`src/rtl/program_loader.sv`:
```
// Framed byte-stream loader: SYNC, start address, length, payload (+ optional checksum)
// written into instruction memory while the CPU is halted. Checksum byte enabled by LOADER_CHECKSUM_EN.
module program_loader #(
  parameter int                ADDR_W    = 8,
  parameter int                DATA_W    = 8,
  parameter logic [DATA_W-1:0] SYNC_BYTE = 'hA5,
  parameter int                TIMEOUT   = 1024
) (
  input  logic              i_clk,
  input  logic              i_rst_n,
  input  logic              i_in_valid,
  input  logic [DATA_W-1:0] i_in_data,
  output logic              o_in_ready,
  output logic              o_mem_we,
  output logic [ADDR_W-1:0] o_mem_addr,
  output logic [DATA_W-1:0] o_mem_data,
  output logic              o_cpu_halt,
  output logic              o_done,
  output logic              o_error
);

  localparam logic [2:0] S_IDLE = 3'd0;
  localparam logic [2:0] S_ADDR = 3'd1;
  localparam logic [2:0] S_LEN  = 3'd2;
  localparam logic [2:0] S_DATA = 3'd3;
  localparam logic [2:0] S_CSUM = 3'd4;
  localparam logic [2:0] S_DONE = 3'd5;

  localparam int CNT_W = $clog2(TIMEOUT);
  localparam int LEN_W = ADDR_W + 1;

  logic [2:0]        r_state;
  logic              r_in_ready;
  logic              r_mem_we;
  logic [ADDR_W-1:0] r_mem_addr;
  logic [DATA_W-1:0] r_mem_data;
  logic              r_halt;
  logic              r_done;
  logic              r_error;
  logic [ADDR_W-1:0] r_addr;
  logic [LEN_W-1:0]  r_remain;
  logic [CNT_W-1:0]  r_cnt;
`ifdef LOADER_CHECKSUM_EN
  logic [DATA_W-1:0] r_csum;
  logic              r_csum_bad;
`endif

  logic              w_accept;
  logic              w_busy;
  logic              w_timeout;
  logic [ADDR_W-1:0] w_byte_addr;
  logic [LEN_W-1:0]  w_byte_len;

  assign w_accept    = i_in_valid & r_in_ready;
  assign w_busy      = (r_state == S_ADDR) || (r_state == S_LEN) ||
                       (r_state == S_DATA) || (r_state == S_CSUM);
  assign w_timeout   = w_busy && !w_accept && (r_cnt == CNT_W'(TIMEOUT - 1));
  assign w_byte_addr = ADDR_W'(i_in_data);
  // A length byte of zero encodes a full memory image.
  assign w_byte_len  = (w_byte_addr == '0) ? (LEN_W'(1) << ADDR_W) : {1'b0, w_byte_addr};

  always_ff @(posedge i_clk) begin
    if (!i_rst_n) begin
      r_state    <= S_IDLE;
      r_in_ready <= 1'b0;
      r_mem_we   <= 1'b0;
      r_mem_addr <= '0;
      r_mem_data <= '0;
      r_halt     <= 1'b0;
      r_done     <= 1'b0;
      r_error    <= 1'b0;
      r_addr     <= '0;
      r_remain   <= '0;
      r_cnt      <= '0;
`ifdef LOADER_CHECKSUM_EN
      r_csum     <= '0;
      r_csum_bad <= 1'b0;
`endif
    end else begin
      r_mem_we   <= 1'b0;
      r_done     <= 1'b0;
      r_in_ready <= 1'b1;
      // Halt is released the cycle after the Done pulse; a new SYNC below overrides this.
      if (r_done)
        r_halt <= 1'b0;
      if (w_busy && !w_accept)
        r_cnt <= r_cnt + CNT_W'(1);
      else
        r_cnt <= '0;

      case (r_state)
        S_IDLE: begin
          if (w_accept && (i_in_data == SYNC_BYTE)) begin
            r_state <= S_ADDR;
            r_halt  <= 1'b1;
            r_error <= 1'b0;
`ifdef LOADER_CHECKSUM_EN
            r_csum     <= '0;
            r_csum_bad <= 1'b0;
`endif
          end
        end
        S_ADDR: begin
          if (w_accept) begin
            r_addr  <= w_byte_addr;
            r_state <= S_LEN;
          end
        end
        S_LEN: begin
          if (w_accept) begin
            r_remain <= w_byte_len;
            r_state  <= S_DATA;
          end
        end
        S_DATA: begin
          if (w_accept) begin
            r_mem_we   <= 1'b1;
            r_mem_addr <= r_addr;
            r_mem_data <= i_in_data;
            r_addr     <= r_addr + ADDR_W'(1);
            r_remain   <= r_remain - LEN_W'(1);
`ifdef LOADER_CHECKSUM_EN
            r_csum <= r_csum ^ i_in_data;
            if (r_remain == LEN_W'(1))
              r_state <= S_CSUM;
`else
            if (r_remain == LEN_W'(1)) begin
              r_state    <= S_DONE;
              r_in_ready <= 1'b0;
            end
`endif
          end
        end
        S_CSUM: begin
`ifdef LOADER_CHECKSUM_EN
          if (w_accept) begin
            r_csum_bad <= (i_in_data != r_csum);
            r_state    <= S_DONE;
            r_in_ready <= 1'b0;
          end
`else
          r_state <= S_IDLE;
`endif
        end
        S_DONE: begin
          r_state <= S_IDLE;
          r_done  <= 1'b1;
`ifdef LOADER_CHECKSUM_EN
          r_error <= r_error | r_csum_bad;
`endif
        end
        default: r_state <= S_IDLE;
      endcase

      if (w_timeout) begin
        r_state <= S_IDLE;
        r_done  <= 1'b1;
        r_error <= 1'b1;
      end
    end
  end

  assign o_in_ready = r_in_ready;
  assign o_mem_we   = r_mem_we;
  assign o_mem_addr = r_mem_addr;
  assign o_mem_data = r_mem_data;
  assign o_cpu_halt = r_halt;
  assign o_done     = r_done;
  assign o_error    = r_error;

endmodule

```
`config.mk`:
```
export PLATFORM = ihp-sg13g2
export DESIGN_NAME = program_loader
export DESIGN_NICKNAME = d
export VERILOG_FILES = /design/src/rtl/program_loader.sv
export SDC_FILE = /design/constraint.sdc
export NUM_CORES = 1
export LEC_CHECK = 0
export ABC_CLOCK_PERIOD_IN_PS = 1800
export BUFFER_PORTS_ARGS = -buffer_cell sg13g2_buf_2
export CAP_MARGIN = 30
export CORE_MARGIN = 18
export CORE_UTILIZATION = 40
export CTS_CLUSTER_DIAMETER = 120
export CTS_CLUSTER_SIZE = 5
export DETAILED_ROUTE_END_ITERATION = 12
export PLACE_DENSITY = 0.66
export SLEW_MARGIN = 20
export SYNTH_ARGS = -nofsm -noshare
export SYNTH_HDL_FRONTEND = slang
export SYNTH_SLANG_ARGS = --single-unit
```
`constraint.sdc`:
```
create_clock -name i_clk -period 1.8 [get_ports i_clk]
set_input_delay 0.36 -clock i_clk [delete_from_list [all_inputs] [get_ports i_clk]]
set_output_delay 0.36 -clock i_clk [all_outputs]
set_load 0.005 [all_outputs]
```
# Yosys cells after proc, flatten, opt, wreduce, memory -nomap -nowiden
# Index checks and enable logic that the tools add are counted.
# word_totals
register_bits,51
inputBits,11
output_inout_bits,21
word_cells,75
# classes
n_addsub,3
eq_ne,13
muxes,25
bitwise_logic,2
reduce_logical,21
# op_table
operator,count
$mux 9,3
$pmux 9 s2,1
$mux 8,2
$pmux 8 s2,1
$mux 3,5
$mux 1,12
$pmux 3 s4,1
$add 10x1->10 const B,1
$eq 10x10->1 const B,1
$eq 9x1->1 const B,1
$sub 9x1->9 const B,1
$add 8x1->8 const B,1
$eq 8x8->1 const B,1
$logic_not 8->1,1
$ne 2x2->1 const B,4
$reduce_and 2->1,4
$reduce_bool 2->1,4
$eq 3x2->1 const B,2
$eq 3x3->1 const B,2
$reduce_and 3->1,2
$reduce_and 5->1,1
$eq 3x1->1 const B,1
$logic_and 1x1->1,3
$logic_not 3->1,1
other kinds (6),8

# Logic depth before layout (Yosys ltp)
# depth
ltp_word,8
depth_mapped,6
depth_no_buf,4

# Worst setup path after synthesis
# No wires, ideal clock.
# synth_timing
path_type,input port to flip-flop
start,input port i_in_data[1]
end,register r_state[0]
setup_time_ns,0.138
arrival_time_ns,0.897
required_time_ns,1.662
slack_ns,0.764
stages,4
n_path_buf,0
cell_sequence,or4_1 or3_1 and4_1 nor4_1
# synth_between
elab_chain_cells,4
# synth_lines
element,line,source
from (decl),12,"input logic [DATA_W-1:0] i_in_data,"
$eq 8x8->1,93,if (w_accept && (i_in_data == SYNC_BYTE)) begin
$logic_and 1x1->1,93,
$ne 2x2->1 (no source line),n/a,
$reduce_and 5->1 (no source line),n/a,
to (signal assigned),94,r_state <= S_ADDR;
to (signal assigned),106,r_state <= S_LEN;
to (signal assigned),112,r_state <= S_DATA;
to (decl),32,logic [2:0] r_state;
# Every way passes these cells.
# A chain may end at the register's enable or synchronous reset.

# Worst setup path in the final report
# layout_timing
start,register r_state[0]
end,register r_remain[4]
# layout_between
elab_chain_cells,3
elab_cells_between_ends,7
cone_classes,eq/ne: 4; mux: 1; reduce/logical: 2
# layout_lines
element,line,source
from (signal assigned),64,r_state <= S_IDLE;
from (signal assigned),94,
from (signal assigned),106,
$eq 3x2->1,91,case (r_state)
$ne 2x2->1 (no source line) / $reduce_bool 2->1 (equally long branches),n/a,
$reduce_and 3->1 (no source line),n/a,
to (signal assigned),111,r_remain <= w_byte_len;
to (signal assigned),121,r_remain <= r_remain - LEN_W'(1);
to (decl),41,logic [LEN_W-1:0] r_remain;
# Parallel ways exist; a longest one is shown, timed or not.

==> flow_summary_export.csv <==
group,metric,value,unit
layout,final-seq-area,2500,sq um
global_routing,grtUsageTotal,0.0585,
sta,finalCritPeriodShare,0.776,
placement,dp.cells,392,
placement,detailed_place.area,5520,sq um
layout,final_net_count,414,
critical_path,rr_worst_depth,6,
power,p_sw_frac,0.154,
floorplanning,placeableCoreArea,11600,sq um
global_routing,grt_max_degree,9,
clock_tree,cts_resizes,0,
route,wire_per_inst,21.9,um
sta,max_slew_margin,0.821,
logic_synthesis,synth.distinct_cells,32,
power,totalPowerFinal,2.07,mW
sta,finalCriticalPeriod,1400,ps
sta,worst_clock_skew,5.85,ps
clock_tree,number_of_sinks_handled_by_clock_tree_synthesis,51,
placement,number_of_port_buffers,31,
global_routing,first_global_vias,2354,
layout,multi_input_area,2160,sq um
layout,post-route-cell-area,5680,sq um
power,p_int,1.75,mW
layout,drive_above_1_share,0.106,
sta,max_freq,716,MHz
layout,antenna_cells,0,
power,sequential_share_of_power,0.744,
hold_path,hold_end,"o_mem_data[6]",
clock_tree,cts_htree_levels,3,
route,drt_first_iter_violations,154,
placement,half_perimeter_wire_length_of_the_detailed_placement_result,6.84,mm
sta,final_hold_slack,308,ps
hold_path,min_from,"i_in_data[6]",
route,wl_metal4,297,um
clock_tree,post_cts.repair.setup_buffers,0,
floorplanning,floorplan.initialDensity,0.418,
layout,area_delta_synth_final,16.6,%
global_routing,grt_overflow_total,0,
critical_path,path_class,"flip-flop to flip-flop",
critical_path,r2r_slack,400,ps
critical_path,critical_path_arrival,1510,ps
route,drc,0,
route,first_pass_iters,4,
floorplanning,die_area,21400,sq um
floorplanning,taps,0,
logic_synthesis,multiplexer_fraction_of_the_synthesized_cell_area,0.00373,
global_routing,initial_antenna_violation_count,0,
logic_synthesis,post_synth_xor_area_fraction,0.0268,
power,clock_power_share,0.218,
route,detailroute.via_count,2426,
route,metal3_layer_wire_length_in_the_routed_design,3.74,mm
critical_path,cp_max_fo,8,
sta,drv_fanout,0,
logic_synthesis,syn_area_per_cell,16.1,sq um
power,p_switching,0.320,mW
floorplanning,die_y,146,um
global_routing,grt_first_pass_wirelength,14.3,mm
route,avgViaCountPerCell,5.98,
sta,setup-violations-final,0,
critical_path,critical_path.reg2reg.startpoint,"r_state[0]",
logic_synthesis,ys_seq_elements,51,
status,run_status,"finished, final reports clean",
critical_path,critical_path_required,1910,ps
layout,final-instance-count-excl-fill,406,
sta,rsz0062_at_grt,"no",
floorplanning,floorplan.die.width,146,um
sta,tightest_slew,449,ps
hold_path,worst_hold_path_type,"primary input to flip-flop",
sta,hold_violations,0,
logic_synthesis,synth_simple_gate_area_share,0.245,
clock_tree,clk-insertion-delay-late,240,ps
clock_tree,clock_tree.buffer_depth,2,
floorplanning,placement_rows,28,
critical_path,start_kind,"flip-flop",
clock_tree,number_of_clock_buffers_inserted_by_tritoncts,9,
power,power.density_cell_area,365,nW/um^2
critical_path,worst_setup_path_end_kind,"flip-flop",
route,finalWirelength,8.88,mm
logic_synthesis,seq_area_frac_synth,0.513,
placement,routabilityCongestion,0.466,
clock_tree,post_cts_hold_buffer_count,0,
route,drtAntennaViolNets,0,
logic_synthesis,ys.warnings.count,1,
critical_path,reg2reg_to,"r_remain[4]",
layout,nFillCells,709,
sta,setup-tns-final,0,ps
flow_run,maxCapViolations,0,
sta,number_of_pins_exceeding_their_max_slew_limit_in_the_final_report,0,
logic_synthesis,post_synth_instance_area,4870,sq um
hold_path,hold_depth,3,
logic_synthesis,synthesis.instances,303,
logic_synthesis,main_combinational_cell_family_by_area_after_synthesis,"simple AND/OR/NAND/NOR gates",
power,leakage,387,nW
logic_synthesis,dominantRegCellSynth,"dfrbpq_1",
clock_tree,tritoncts,"built",
route,post_route_metal2_wirelength,4.84,mm
logic_synthesis,synth_compound_gate_area_share,0.168,
floorplanning,floorplan.io_pins,32,
clock_tree,clk_root_buffer_cell,"buf_4",
power,share_comb_of_total_power,0.037,
power,max_vdd_drop,3920,uV
clock_tree,cts.reportedPaths.clkPinSlew,50,ps
-- cells by family after synthesis --
logic type,Yosys count
DFF,51
AOI/OAI and AO/OA,88
other,1
and+or+nand+nor,130
buffers and inverters,23
xor gates and xnor gates,9
muxes,1
-- layout make-up --
type                       count  share of cell area
clock buffer                   9              0.0230
clock inverter                 5             0.00480
timing repair buffer          54              0.0790
sequential                    51               0.440
inverter                       8             0.00767
multi-input combinational    228               0.380
tie                           51              0.0652
-- metrics by stage --
stage,util,setup slack (ps)
global placement,0.474,438
floorplan,-,764
detailed placement,0.474,381
finish,0.488,404
CTS,0.488,434
global route,0.488,289
-- routing by layer --
layer | vias to the layer above | share of wire | global-route usage
Metal1 | 1269 | - | -
Metal2 | 1088 | 0.55 | 0.155
Metal3 | 69 | 0.42 | 0.0865
Metal4 | 0 | 0.033 | 0.000865
Metal5 | - | 0 | 0
-- worst max path at each step --
stage / startpoint / endpoint / depth (start not counted)
floorplan: i_in_data[1] / r_state[0] / 4
global route: r_state[0] / r_remain[6] / 6
detailed placement: i_in_valid / o_mem_addr[5] / 7
global placement: i_in_valid / o_mem_addr[2] / 7
finish: r_state[0] / r_remain[4] / 6
CTS: r_state[0] / r_remain[4] / 6
-- worst max-delay path, stage by stage, from the launching register on --
cell and delay (ps):
dfrbpq_1 270, nand3b_1 260, buf_1 210, buf_1 160, nor3_1 180, o21ai_1 100
a21oi_1 90
-- power by group through the flow --
stage | Clock [mW] | Combinational, mW | Sequential [mW]
floorplan | 0 | 0.0490 | 1.56
global placement | 0 | 0.0753 | 1.56
detailed placement | 0 | 0.0758 | 1.56
CTS | 0.472 | 0.0759 | 1.54
global route | 0.516 | 0.0885 | 1.54
finish | 0.452 | 0.0776 | 1.54
-- registers in the layout (all words and copies together), names as in the netlist --
name / count
o_cpu_halt: 1
o_mem_data: 8
o_done: 1
o_mem_we: 1
o_error: 1
r_addr: 8
o_in_ready: 1
r_state: 3
r_cnt: 10
o_mem_addr: 8
r_remain: 9
-- cells in the mapped netlist, types with 4 or more instances --
library cell | count | area [sq um]
nor4_1 | 8 | 87.1
dfrbpq_1 | 51 | 2500
o21ai_1 | 42 | 381
nand2_1 | 26 | 189
buf_4 | 4 | 58.1
nand4_1 | 7 | 76.2
and2_1 | 12 | 109
a22oi_1 | 5 | 54.2
nor2b_1 | 4 | 36.3
nor3_1 | 18 | 163
inv_1 | 8 | 43.5
buf_1 | 7 | 50.8
nand2b_1 | 6 | 54.4
a21oi_1 | 39 | 354
xnor2_1 | 4 | 58.1
or3_1 | 4 | 50.8
and3_1 | 4 | 50.8
nor2_1 | 21 | 152
xor2_1 | 5 | 72.6
nand3_1 | 7 | 63.5
-- placed cells by master (no fill, tap or decap), types with 3 or more instances in the layout --
master	instances
buf_1	23
o21ai_1	42
buf_2	31
dfrbpq_1	51
nand2_1	26
xor2_1	5
nor2b_1	4
tiehi	51
or3_1	4
a22oi_1	5
inv_1	13
xnor2_1	4
nor3_1	18
nand3_1	7
nand4_1	7
nand2b_1	6
a21oi_1	39
and2_1	12
buf_4	9
and4_1	3
nor4_1	8
nor2_1	21
and3_1	4
or2_1	3
Note: power is estimated with default switching activity, not from simulation.
